**src/rtl/imem_boot_loader.sv**
```systemverilog
// Boot loader: receives a length-prefixed little-endian byte image, writes it
// word by word into instruction memory, and holds the core in reset until done.
module imem_boot_loader #(
  parameter int unsigned ADDR_W = 8
) (
  input  logic              clk,
  input  logic              rst,
  input  logic              rx_valid,
  input  logic [7:0]        rx_data,
  output logic              rx_ready,
  output logic              imem_we,
  output logic [ADDR_W-1:0] imem_addr,
  output logic [31:0]       imem_wdata,
  output logic              core_rst,
  output logic              load_done,
  output logic              load_err,
  output logic [15:0]       words_loaded
);

  localparam int unsigned CAP_WORDS = 32'(1) << ADDR_W;

  typedef enum logic [2:0] {
    S_LEN_LO,
    S_LEN_HI,
    S_DATA,
    S_DONE,
    S_ERR
  } state_e;

  state_e              state_q, state_d;
  logic [7:0]          len_lo_q, len_lo_d;
  logic [15:0]         len_q, len_d;
  logic [ADDR_W-1:0]   word_idx_q, word_idx_d;
  logic [1:0]          byte_cnt_q, byte_cnt_d;
  logic [23:0]         asm_q, asm_d;
  logic                imem_we_q, imem_we_d;
  logic [ADDR_W-1:0]   imem_addr_q, imem_addr_d;
  logic [31:0]         imem_wdata_q, imem_wdata_d;
  logic                core_rst_q, core_rst_d;
  logic                load_done_q, load_done_d;
  logic                load_err_q, load_err_d;
  logic [15:0]         words_loaded_q, words_loaded_d;

  logic                accept;
  logic [15:0]         len_in;

  assign rx_ready = (state_q == S_LEN_LO) || (state_q == S_LEN_HI) || (state_q == S_DATA);
  assign accept   = rx_valid && rx_ready;
  assign len_in   = {rx_data, len_lo_q};

  always_ff @(posedge clk or posedge rst) begin
    if (rst) begin
      state_q        <= S_LEN_LO;
      len_lo_q       <= '0;
      len_q          <= '0;
      word_idx_q     <= '0;
      byte_cnt_q     <= '0;
      asm_q          <= '0;
      imem_we_q      <= 1'b0;
      imem_addr_q    <= '0;
      imem_wdata_q   <= '0;
      core_rst_q     <= 1'b1;
      load_done_q    <= 1'b0;
      load_err_q     <= 1'b0;
      words_loaded_q <= '0;
    end else begin
      state_q        <= state_d;
      len_lo_q       <= len_lo_d;
      len_q          <= len_d;
      word_idx_q     <= word_idx_d;
      byte_cnt_q     <= byte_cnt_d;
      asm_q          <= asm_d;
      imem_we_q      <= imem_we_d;
      imem_addr_q    <= imem_addr_d;
      imem_wdata_q   <= imem_wdata_d;
      core_rst_q     <= core_rst_d;
      load_done_q    <= load_done_d;
      load_err_q     <= load_err_d;
      words_loaded_q <= words_loaded_d;
    end
  end

  always_comb begin
    state_d        = state_q;
    len_lo_d       = len_lo_q;
    len_d          = len_q;
    word_idx_d     = word_idx_q;
    byte_cnt_d     = byte_cnt_q;
    asm_d          = asm_q;
    imem_we_d      = 1'b0;
    imem_addr_d    = imem_addr_q;
    imem_wdata_d   = imem_wdata_q;
    // Status flags trail the state by one edge so the last write lands first.
    core_rst_d     = (state_q != S_DONE);
    load_done_d    = (state_q == S_DONE);
    load_err_d     = (state_q == S_ERR);
    words_loaded_d = words_loaded_q + 16'(imem_we_q);

    case (state_q)
      S_LEN_LO: begin
        if (accept) begin
          len_lo_d = rx_data;
          state_d  = S_LEN_HI;
        end
      end
      S_LEN_HI: begin
        if (accept) begin
          len_d = len_in;
          if (len_in == 16'd0) begin
            state_d = S_DONE;
          end else if (32'(len_in) > CAP_WORDS) begin
            state_d = S_ERR;
          end else begin
            word_idx_d = '0;
            byte_cnt_d = '0;
            state_d    = S_DATA;
          end
        end
      end
      S_DATA: begin
        if (accept) begin
          byte_cnt_d = byte_cnt_q + 2'd1;
          case (byte_cnt_q)
            2'd0: asm_d[7:0]   = rx_data;
            2'd1: asm_d[15:8]  = rx_data;
            2'd2: asm_d[23:16] = rx_data;
            default: begin
              imem_wdata_d = {rx_data, asm_q};
              imem_addr_d  = word_idx_q;
              imem_we_d    = 1'b1;
              word_idx_d   = word_idx_q + ADDR_W'(1);
              if (16'(word_idx_q) == (len_q - 16'd1)) begin
                state_d = S_DONE;
              end
            end
          endcase
        end
      end
      default: ;
    endcase
  end

  assign imem_we      = imem_we_q;
  assign imem_addr    = imem_addr_q;
  assign imem_wdata   = imem_wdata_q;
  assign core_rst     = core_rst_q;
  assign load_done    = load_done_q;
  assign load_err     = load_err_q;
  assign words_loaded = words_loaded_q;

endmodule

```
**config.mk**
```make
export PLATFORM = ihp-sg13g2
export DESIGN_NAME = imem_boot_loader
export DESIGN_NICKNAME = d
export VERILOG_FILES = /design/src/rtl/imem_boot_loader.sv
export SDC_FILE = /design/constraint.sdc
export NUM_CORES = 1
export LEC_CHECK = 0
export BUFFER_PORTS_ARGS = -buffer_cell sg13g2_buf_2
export CAP_MARGIN = 10
export CELL_PAD_IN_SITES_DETAIL_PLACEMENT = 1
export CELL_PAD_IN_SITES_GLOBAL_PLACEMENT = 1
export CORE_ASPECT_RATIO = 1.75
export CORE_MARGIN = 24
export CORE_UTILIZATION = 43
export CTS_BUF_LIST = sg13g2_buf_8 sg13g2_buf_16
export CTS_CLUSTER_SIZE = 4
export DETAILED_ROUTE_END_ITERATION = 12
export PLACE_DENSITY = 0.82
export SYNTH_ARGS = -nofsm -noshare
export SYNTH_HDL_FRONTEND = slang
export SYNTH_SLANG_ARGS = --single-unit
```
**constraint.sdc**
```tcl
create_clock -name clk -period 2.9 [get_ports clk]
set_clock_uncertainty 0.15 [all_clocks]
set_input_delay 0.725 -clock clk [delete_from_list [all_inputs] [get_ports clk]]
set_output_delay 0.725 -clock clk [all_outputs]
set_load 0.005 [all_outputs]
```
* Word-level counts from Yosys, hierarchy flattened *
Cells that the tools add are included.

cells by class
  order comparisons = 1
  equality and inequality tests = 15
  reduce and logical (&&, ||, !) cells = 18
  mux-type cells = 22
  add/subtract/negate cells = 4
  bitwise operators = 1

operators by type and width
  operator                                                                           number
  8-bit two-way mux                                                                  5
  3-bit two-way mux                                                                  7
  16-bit by 1-bit adder with 16-bit output                                           1
  8-bit by 16-bit equality test with 1-bit output                                    1
  16-bit by 9-bit greater-than comparator with 1-bit output (second input constant)  1
  16-bit logical NOT                                                                 1
  8-bit case mux with 2 select lines                                                 1
  16-bit by 1-bit subtractor with 16-bit output (second input constant)              1
  2-bit != test (second input constant)                                              6
  3-bit AND reduction                                                                4
  6-bit AND reduction                                                                2
  3-bit case mux with 3 select lines                                                 1
  8-bit by 1-bit adder with 8-bit output (second input constant)                     1
  2-bit two-way mux                                                                  4
  3-bit by 2-bit equality test with 1-bit output (second input constant)             2
  5-bit AND reduction                                                                1
  2-bit case mux with 2 select lines                                                 1
  2-bit AND reduction                                                                2
  3-bit by 1-bit equality test with 1-bit output (second input constant)             1
  3-bit equality test (second input constant)                                        1
  3-bit logical NOT                                                                  1
  1-bit two-way mux                                                                  3
  3-bit by 2-bit != test with 1-bit output (second input constant)                   1
  3-bit nonzero test                                                                 1
  10 further kinds                                                                   11

storage, ports and cells
  output and inout bits = 61
  flip-flop bits (word level) = 121

* Logic depth before layout (Yosys ltp) *
Gate-level depths: netlist of run 1.

  word-level depth = 6
  depth in mapped cells = 8
  gate-level depth less buffers = 6

* Least setup slack after synthesis of run 1 *
OpenSTA, ideal clock, no wires.

  path type = input to register
  start point = input port rx_data[2]
  end point = register word_idx_q[1]
  data required time = 2.626 ns
  stages on the path = 8
  arrival time = 1.512 ns
  setup slack = 1.114 ns
  cell sequence = buf_4 nor4_1 nand2_1 nor4_2 o21ai_1 buf_4 o21ai_1 o21ai_1

on the way
  word-level cells in the longest chain between the ends = 3
  elaborated cells on any way between the ends = 5
  classes of those cells = 1 x order compare; 2 x eq/ne; 2 x reduce/logical

RTL lines
  element                                                                                          RTL line  text
  start, declared                                                                                  9         input logic [7:0] rx_data,
  16-bit by 9-bit greater-than comparator with 1-bit output or 16-bit logical NOT (tied branches)  111, 109
  2-bit != test (no line)                                                                          n/a
  6-bit AND reduction (no line) *                                                                  n/a
  end signal, assigned                                                                             70        word_idx_q <= word_idx_d;
  end, declared                                                                                    33        logic [ADDR_W-1:0] word_idx_q, word_idx_d;

Every way passes the cells marked *; elsewhere a longest branch is shown, timed or not.
A chain may end at the register's enable or synchronous reset.

* Worst setup path after layout of run 1 *
  start point = register state_q[1]
  end point = register imem_wdata_q[13] (netlist: imem_wdata[13])

on the way
  word-level cells in the longest chain between the ends = 5
  elaborated cells on any way between the ends = 7
  classes of those cells = 2 x eq/ne; 5 x reduce/logical

RTL lines
  element                                                                              RTL line  text
  start, declared                                                                      30        state_e state_q, state_d;
  start signal, assigned                                                               67        state_q <= state_d;
  3-bit by 1-bit equality test with 1-bit output or 3-bit logical NOT (tied branches)  47        assign rx_ready = (state_q == S_LEN_LO) || (state_q == S_LEN_HI) || (state_q == S_DATA);
  1-bit logical OR (2 in a row)                                                        47
  1-bit logical AND                                                                    48        assign accept = rx_valid && rx_ready;
  3-bit AND reduction (no line) *                                                      n/a
  end signal, assigned                                                                 75        imem_wdata_q <= imem_wdata_d;
  end, declared                                                                        38        logic [31:0] imem_wdata_q, imem_wdata_d;

Marked as above.

==> impl_metrics.ini, run 1 <==
[clock_tree]
clk_pin_slew_ns = 0.03
cts_tree = done
clk_latency_ns = 0.37
cts_resized = 0
ctsHoldBuffers = 0
cts_setup_buffers = 0
clock_path_buffers = 3
cts_htree_levels = 5
root_buffer = buf_8
clock-sinks = 121
cts_buffers = 49

[min_path]
hp-start = words_loaded[14]$_DFF_PP0_
holdCritPathClass = flop to flop

[synthesis]
yosys_warnings = 1
avgSynthCellArea_um2 = 23.5
synth-seq-cells = 121
synth_area_um2 = 9570
yosys.cell_types.count = 30
syn_nets = 419
yosysSeqAreaShare_pct = 61.9
synthCells = 408

[floorplanning]
dieArea_um2 = 39400
initial_utilization_pct = 44.2
core_area_um2 = 21700
die_x_um = 161
tap_cells = 0
die_y_um = 245
rows = 51
io_pins = 72

[worst_setup_path]
start_kind = flop
crit_buf_inv = 3
criticalPathCategory = flop to flop
slowest_delay_ns = 0.32
critPathTopFamily = simple AND/OR/NAND/NOR gates
cp_cell_sequence = inv_1 -> or3_1 -> nor3_2 -> buf_2 -> buf_1 -> mux2_1
crit_arrival_ns = 1.96
worst-path-max-fanout = 8
r2r_start = state_q[1]$_DFFE_PP0P_
cp_slowest_cell = nor3_2
startpoint = state_q[1]$_DFFE_PP0P_
crit_required_ns = 2.99
critPathCaptureType = flop

[detailed_routing]
route.metal4.wl_um = 166
drtIter0Drc = 130
drtAntennaViolNets = 0
vias_per_cell = 6.42
routed_wl_um = 18900
vias = 3447
drc_errors = 0
wl_metal3_um = 7120
first_pass_iters = 4
wl_metal2_um = 11600
wl_per_cell_um = 35.1

[global_route]
grt_pass1_wl_um = 29100
antenna_found_initial = 0
grt.total_usage_pct = 6.65
grt-ovfl-total = 0
grt_pass1_vias = 3860
grt_max_degree = 17

[sta]
max_freq_mhz = 534
setup_tns_ns = 0
worst_pin_slew_ns = 0.593
slew_headroom_pct = 76.3
fin_crit_sh_pct = 64.6
period_minus_slack_ns = 1.87
rsz0062_at_grt = false
report.final.slew_viol_count = 0
drv_fanout = 1
setup_violations = 0
hold_viol = 0

[power_and_ir_drop]
totalPowerFinal_w = 0.00461
power.leakage_nw = 675
ir_drop_mv = 8.11
p_per_area_nw_per_um2 = 398

[run]
maxCapViolCount = 0

[cells_and_area]
layoutNonFillerInstCount = 537
nets = 543
n_fill_cell = 1283
area_delta_synth_final_pct = 21.1
drive_above_1_share_pct = 24.8
num_antenna_cells = 0
design_area_um2 = 11600

[status]
status = finished with violations
violations = max-fanout violations

[place]
dpl_cell_area_um2 = 10000
gp_congestion = 0.515
hpwl_um = 13500
dpl.cell_count = 481
numPortBuffers = 71
## cells in the mapped netlist
master / count / area, um2
nand2_1: 21 / 152
buf_8: 7 / 165
nand2b_1: 4 / 36.3
or4_1: 2 / 29.0
and2_1: 2 / 18.1
nor4_1: 3 / 32.7
nor4_2: 4 / 87.1
dfrbpq_1: 121 / 5930
nor3_2: 1 / 16.3
a21o_1: 6 / 76.2
mux2_1: 84 / 1520
buf_1: 7 / 50.8
inv_1: 18 / 98.0
a21oi_1: 8 / 72.6
nand3b_1: 1 / 12.7
o21ai_1: 19 / 172
buf_4: 9 / 131
nand4_1: 9 / 98.0
a22oi_1: 3 / 32.5
nor3_1: 12 / 109
xnor2_1: 16 / 232
xor2_1: 6 / 87.1
and3_1: 2 / 25.4
nor2b_1: 4 / 36.3
or3_1: 3 / 38.1
nor2_1: 16 / 116
and4_1: 1 / 14.5
nand3_1: 10 / 90.7
nor2_2: 3 / 32.7
buf_2: 6 / 54.4
## flip-flops by register name, indices dropped and copies added (netlist names), 3 cells and up
signal and count:
imem_wdata 32, asm_q 24, len_q 16, words_loaded 16, imem_addr 8, len_lo_q 8, word_idx_q 8, state_q 3
## per-layer routing
layer   up-vias  global-route usage [%]  share of wire [%]
Metal1     1763                       -                  -
Metal5        -                       0                  0
Metal4        0                  0.0225               0.88
Metal3       31                    9.02                 38
Metal2     1653                    18.6                 61
## per-stage QoR
step | utilization (%) | setup WS, ns | hold slack (ns)
6_report | 53.5 | 1.03 | 0.133
5_1_grt | 53.5 | 0.878 | 0.158
4_1_cts | 53.5 | 1.00 | 0.137
3_5_place_dp | 46.4 | 0.718 | 0.129
3_3_place_gp | 46.4 | 0.806 | 0.123
2_1_floorplan | - | 0.756 | 0.113
## worst paths after layout
kind | slack [ns] | endpoint | depth (start not counted)
max | 1.03 | imem_wdata[13]$_DFFE_PP0P_ | 6
min | 0.13 | words_loaded[14]$_DFF_PP0_ | 1
max reg2reg | 1.03 | imem_wdata[13]$_DFFE_PP0P_ | 6
min reg2reg | 0.13 | words_loaded[14]$_DFF_PP0_ | 1
max in group asynchronous | 1.40 | imem_wdata[19]$_DFFE_PP0P_ | 5
min in group asynchronous | 0.47 | asm_q[0]$_DFFE_PP0P_ | 2
## worst reg2reg max path, stage delays in order (launching register included)
cell	delay, ns
dfrbpq_1	0.24
inv_1	0.12
or3_1	0.27
nor3_2	0.32
buf_2	0.24
buf_1	0.20
mux2_1	0.21
## layout by cell type (no fill, tap or decap), drive strengths merged
master | synthesis | routed
and2 | 2 | 2
buf | 29 | 151
nand3 | 10 | 10
nand3b | 1 | 1
a22oi | 3 | 3
a21o | 6 | 6
xnor2 | 16 | 16
nor2b | 4 | 4
xor2 | 6 | 6
o21ai | 19 | 19
nor4 | 7 | 7
dfrbpq | 121 | 121
nor3 | 13 | 13
mux2 | 84 | 84
inv | 18 | 25
nor2 | 19 | 19
nand2b | 4 | 4
and3 | 2 | 2
a21oi | 8 | 8
or3 | 3 | 3
nand2 | 21 | 21
or4 | 2 | 2
nand4 | 9 | 9
and4 | 1 | 1
## layout make-up
class	instances	area (um2)	share of cell area, %
clock buffers	49	1500	13.0
clock inverters	7	38.1	0.329
inverters	18	99.8	0.861
multi-input cells	240	3140	27.1
flip-flops and latches	121	5930	51.2
repair buffers	102	876	7.56
## kinds of logic after synthesis
group	synth area share, %
and+or+nand+nor	9.88
muxes	15.9
AOI/OAI and AO/OA	3.70
DFF	61.9
buffers and inverters	5.21
xor gates and xnor gates	3.34
## power by group
part	internal [W]	total (W)	switching, W
clock	0.00164	0.00229	0.000652
combinational	0.0000155	0.0000546	0.0000391
sequential	0.00226	0.00226	0.00000450
(Power assumes the default switching activity.)
==> run 2: changes to the inputs <==
- clock period: 2.9 -> 1.5 ns (I/O delays scaled with it)
==> impl_metrics.ini, run 2 (synthesis gave the netlist of run 1 again) <==
[power_and_ir_drop]
ir_drop_mv = 7.16
totalPowerFinal_w = 0.00896
power.leakage_nw = 642
p_per_area_nw_per_um2 = 745

[min_path]
holdCritPathClass = flop to flop

[global_route]
grt-ovfl-total = 0
grt_max_degree = 17
grt.total_usage_pct = 7.28
antenna_found_initial = 0
grt_pass1_vias = 4016
grt_pass1_wl_um = 31600

[run]
maxCapViolCount = 0

[detailed_routing]
wl_per_cell_um = 36.2
drtAntennaViolNets = 0
drc_errors = 0
vias = 3708
first_pass_iters = 4
vias_per_cell = 6.48
routed_wl_um = 20700
drtIter0Drc = 217

[floorplanning]
initial_utilization_pct = 44.2
tap_cells = 0
core_area_um2 = 21700
die_x_um = 161
rows = 51
io_pins = 72
dieArea_um2 = 39400
die_y_um = 245

[cells_and_area]
utilization_pct = 55.5
layout_common_cells = dfrbpq_1 (118), mux2_1 (84), buf_2 (84)
design_area_um2 = 12000
area_delta_synth_final_pct = 25.6
drive_above_1_share_pct = 27.6
mostFrequentLayoutCell = dfrbpq_1
largest_reg_flops = 32
num_antenna_cells = 0
nets = 578

[worst_setup_path]
criticalPathCategory = flop to flop
crit_required_ns = 1.59
crit_arrival_ns = 1.55
start_kind = flop
worst-path-max-fanout = 4
critPathCaptureType = flop

[place]
dpl_cell_area_um2 = 10400
numPortBuffers = 71
gp_congestion = 0.508
hpwl_um = 14200

[sta]
max_freq_mhz = 684
rsz0062_at_grt = true
report.final.slew_viol_count = 0
slew_headroom_pct = 89.7
worst_pin_slew_ns = 0.257
hold_viol = 0
setup_tns_ns = 0
period_minus_slack_ns = 1.46
setup_violations = 0
fin_hold_ws_ns = 0.141
drv_fanout = 1
fin_crit_sh_pct = 97.4

[clock_tree]
cts_buffers = 49
cts_tree = done
cts_htree_levels = 5
clock-sinks = 121
clk_pin_slew_ns = 0.02
clk_latency_ns = 0.37
clock_path_buffers = 3
root_buffer = buf_8

[status]
violations = max-fanout violations
status = finished with violations
## run 2: cell types whose count changed in the layout (fill, tap and decap cells not counted), moves of 3 or more
cell      previous run  this run
buf_1               27        43
buf_2               75        84
buf_4                0         4
buf_8               33        39
dfrbpq_1           121       118
dfrbpq_2             0         3
## run 2: what timing repair did
item                       4_1_cts  5_1_grt
pin swaps                        1        4
hold buffers                     0        0
setup buffers                    2        4
setup endpoints to repair        3       25
gates resized for setup          1        6
## run 2: final timing paths
| check | cells after the start | endpoint | slack (ns) | from |
|---|---|---|---|---|
| min in group asynchronous | 3 | imem_we$_DFF_PP0_ | 0.18 | rst |
| max in group asynchronous | 4 | len_lo_q[3]$_DFFE_PP0P_ | 0.65 | rst |
| worst max register to register | 9 | word_idx_q[3]$_DFFE_PP0P_ | 0.04 | len_lo_q[4]$_DFFE_PP0P_ |
| worst min register to register | 1 | words_loaded[15]$_DFF_PP0_ | 0.14 | words_loaded[15]$_DFF_PP0_ |
| worst min-delay path | 1 | words_loaded[15]$_DFF_PP0_ | 0.14 | words_loaded[15]$_DFF_PP0_ |
| worst max-delay path | 9 | word_idx_q[3]$_DFFE_PP0P_ | 0.04 | len_lo_q[4]$_DFFE_PP0P_ |
## run 2: power by group
| group | switching (W) | internal [W] |
|---|---|---|
| combinational | 0.0000806 | 0.0000410 |
| clock | 0.00129 | 0.00317 |
| sequential | 0.00000900 | 0.00437 |
| total | 0.00138 | 0.00758 |
## run 2: final cells by class
| type | instances | area (um2) |
|---|---|---|
| Clock buffer | 49 | 1500 |
| Clock inverter | 7 | 38.1 |
| Fill cell | 1309 | 9630 |
| Inverter | 18 | 103 |
| Multi-Input combinational cell | 240 | 3170 |
| Sequential cell | 121 | 5930 |
| Timing Repair Buffer | 137 | 1270 |
## run 2: per-stage QoR
| stage | setup slack, ns | instances |
|---|---|---|
| 2_1_floorplan | 0.0637 | 408 |
| 3_3_place_gp | -0.128 | 510 |
| 3_5_place_dp | -0.164 | 510 |
| 4_1_cts | 0.0356 | 568 |
| 5_1_grt | -0.0426 | 572 |
| 6_report | 0.0385 | 572 |
## run 2: worst max-delay path, cell delays in order (launching register included)
cell and delay [ns]:
dfrbpq_1 0.20, nor4_2 0.14, buf_2 0.13, and3_1 0.15, nor4_2 0.04, o21ai_1 0.20, buf_1 0.14, buf_1 0.09
nor2_1 0.05, nor2_1 0.05
## run 2: routing by layer
layer	global-route usage, %	vias to the layer above	routed length, um
Metal1	-	1840	-
Metal2	21.0	1776	12300
Metal3	9.35	90	7520
Metal4	0.0562	2	843
Metal5	0	-	33
==> run 3: changes to the inputs <==
- ABC_AREA: not set -> 1
- CORE_UTILIZATION: 43 -> 42
- PLACE_DENSITY: 0.82 -> 0.83
==> impl_metrics.ini, run 3 <==
[sta]
slew_headroom_pct = 89.8
setup_violations = 12
worst_pin_slew_ns = 0.255
setup_tns_ns = -0.346
fin_crit_sh_pct = 103
rsz0062_at_grt = true
report.final.slew_viol_count = 0
hold_viol = 0
drv_fanout = 1
max_freq_mhz = 644
timing.final.ws_setup_ns = -0.0524
period_minus_slack_ns = 1.55

[worst_setup_path]
startpoint = len_q[2]$_DFFE_PP0P_
r2r_cells = 12
crit_required_ns = 1.61
path_common_cell = nand2_1
slowest_delay_ns = 0.20
crit_arrival_ns = 1.66
criticalPathCategory = flop to flop
crit_buf_inv = 1
r2r_start = len_q[2]$_DFFE_PP0P_
critPathTopFamily = simple AND/OR/NAND/NOR gates
cp_cell_sequence = buf_1 -> nor3_1 -> nand4_1 -> nand2_1 -> nand2_1 -> nand2_1 -> nand2_1 -> nor2_2 -> nand3_1 -> nand2_2 -> nand3_1 -> nand2_1
worst-path-max-fanout = 4
crit_cells = 12
critPathCaptureType = flop
start_kind = flop
cp_slowest_cell = dfrbpq_1

[global_route]
grt-ovfl-total = 0
grt_pass1_vias = 4570
grt_max_degree = 17
grt_pass1_wl_um = 34000
grt.total_usage_pct = 7.80
antenna_found_initial = 0

[clock_tree]
cts_tree = done
clk_latency_ns = 0.38
clk_pin_slew_ns = 0.03
root_buffer = buf_8
ctsHoldBuffers = 0
cts_htree_levels = 5
clock_path_buffers = 3
clock-sinks = 121
cts_buffers = 49

[power_and_ir_drop]
p_int_w = 0.00758
ir_drop_mv = 18.7
switching_power_w = 0.00139
power.leakage_nw = 580
totalPowerFinal_w = 0.00897
sw_frac_of_total_pct = 15.5
p_per_area_nw_per_um2 = 710
combPwrFrac_pct = 1.7
seq_power_share_pct = 48.7
clockPowerShare_pct = 49.6

[synthesis]
synth_area_um2 = 9330
synth_top_cell_area_share_pct = 63.5
yosys.area_share.simple_pct = 16.3
synth_compound_area_share_pct = 8.56
synth.area.top_cells = dfrbpq_1 (64%), nand2_1 (7.7%), o21ai_1 (5.8%)
yosys.cell_types.count = 20
synth_mux_area_share_pct = 4.67
yosys_warnings = 1
syn_nets = 524
synth-seq-cells = 121
synth_comb_area_leader = simple AND/OR/NAND/NOR gates
synthTopCellsByCount = dfrbpq_1 (121), nand2_1 (99), o21ai_1 (60), inv_1 (59), nor2_1 (35)
yosysTopAreaCell = dfrbpq_1
synthCells = 513
synth-xor-area-share_pct = 2.02
avgSynthCellArea_um2 = 18.2
synth_ff_type = dfrbpq_1
yosysSeqAreaShare_pct = 63.5
yosysMostFrequentCell = dfrbpq_1

[min_path]
hp-start = state_q[1]$_DFFE_PP0P_
hold_depth = 1
holdCritPathClass = flop to flop

[cells_and_area]
largest_reg_flops = 32
layout_common_cells = dfrbpq_1 (114), buf_2 (93), nand2_1 (90)
area_delta_synth_final_pct = 35.4
layoutNonFillerInstCount = 741
utilization_pct = 58.4
nets = 746
drive_above_1_share_pct = 27.8
num_antenna_cells = 0
mostFrequentLayoutCell = dfrbpq_1

[place]
gp_congestion = 0.522
numPortBuffers = 71
dpl.cell_count = 658
hpwl_um = 15900

[detailed_routing]
drtAntennaViolNets = 0
vias_per_cell = 6.14
vias = 4553
first_pass_iters = 4
drc_errors = 0
drtIter0Drc = 266
wl_per_cell_um = 31.2
routed_wl_um = 23100

[status]
status = finished with violations
violations = max-fanout violations, negative setup slack

[floorplanning]
die_y_um = 245
tap_cells = 0
core_area_um2 = 21700
io_pins = 72
dieArea_um2 = 39400
initial_utilization_pct = 43.1
die_x_um = 161
rows = 51

[run]
maxCapViolCount = 0
[run 3: changes by cell type in the layout (fill, tap and decap cells not counted), sizes merged, moves of 13 or more]
cell,previous run,this run
nand2,21,100
o21ai,19,60
mux2,84,24
nand3,10,23
buf,186,238
a21oi,8,28
nor2,19,35
inv,25,67
[run 3: per-stage QoR]
step	hold WS, ns	instance area, um2	setup slack (ns)
2_1_floorplan	0.112	9420	-0.109
3_3_place_gp	0.124	10700	-0.356
3_5_place_dp	0.127	10700	-0.441
4_1_cts	0.129	12500	-0.0110
5_1_grt	0.114	12600	-0.197
6_report	0.121	12600	-0.0524
[run 3: kinds of logic (layout without fill, tap and decap cells)]
kind of cell	count (synthesis)	in the layout
buffers and inverters	77	305
flip-flops	121	121
multiplexers	24	24
AND/OR/NAND/NOR	190	190
AO/OA/AOI/OAI	88	88
XOR/XNOR	13	13
[run 3: path summary, 6_finish.rpt]
| kind | to | slack, ns |
|---|---|---|
| worst max-delay path | state_q[1]$_DFFE_PP0P_ | -0.05 |
| worst min-delay path | load_err$_DFF_PP0_ | 0.12 |
| worst max register to register | state_q[1]$_DFFE_PP0P_ | -0.05 |
| worst min register to register | load_err$_DFF_PP0_ | 0.12 |
| max in group asynchronous | imem_wdata[15]$_DFFE_PP0P_ | 0.66 |
| min in group asynchronous | imem_wdata[19]$_DFFE_PP0P_ | 0.22 |
[run 3: final cells by class]
type | count | area (um2)
fill | 1380 | 9020
clock inverter | 8 | 43.5
clock buffer | 49 | 1500
multi-input combinational | 315 | 3060
sequential | 121 | 5940
timing repair buffer | 189 | 1680
inverter | 59 | 412
[run 3: metal layers]
metal	global-route usage, %	vias to the layer above	routed length (um)
Metal3	8.79	113	7620
Metal5	0	-	0
Metal1	-	2229	-
Metal4	0.427	0	880
Metal2	23.7	2211	14600
[run 3: timing repair]
action,CTS,global route
setup buffers,19,12
endpoints found under the setup margin,50,62
gates resized for setup,14,36
pin swaps,10,16
[run 3: power by group through the flow]
stage | Sequential (W) | Combinational [W] | Clock (W)
after floorplan | 0.00440 | 0.0000561 | 0
after global placement | 0.00440 | 0.000141 | 0
after detailed placement | 0.00440 | 0.000148 | 0
after CTS | 0.00437 | 0.000151 | 0.00445
after global routing | 0.00437 | 0.000166 | 0.00464
final | 0.00437 | 0.000151 | 0.00445
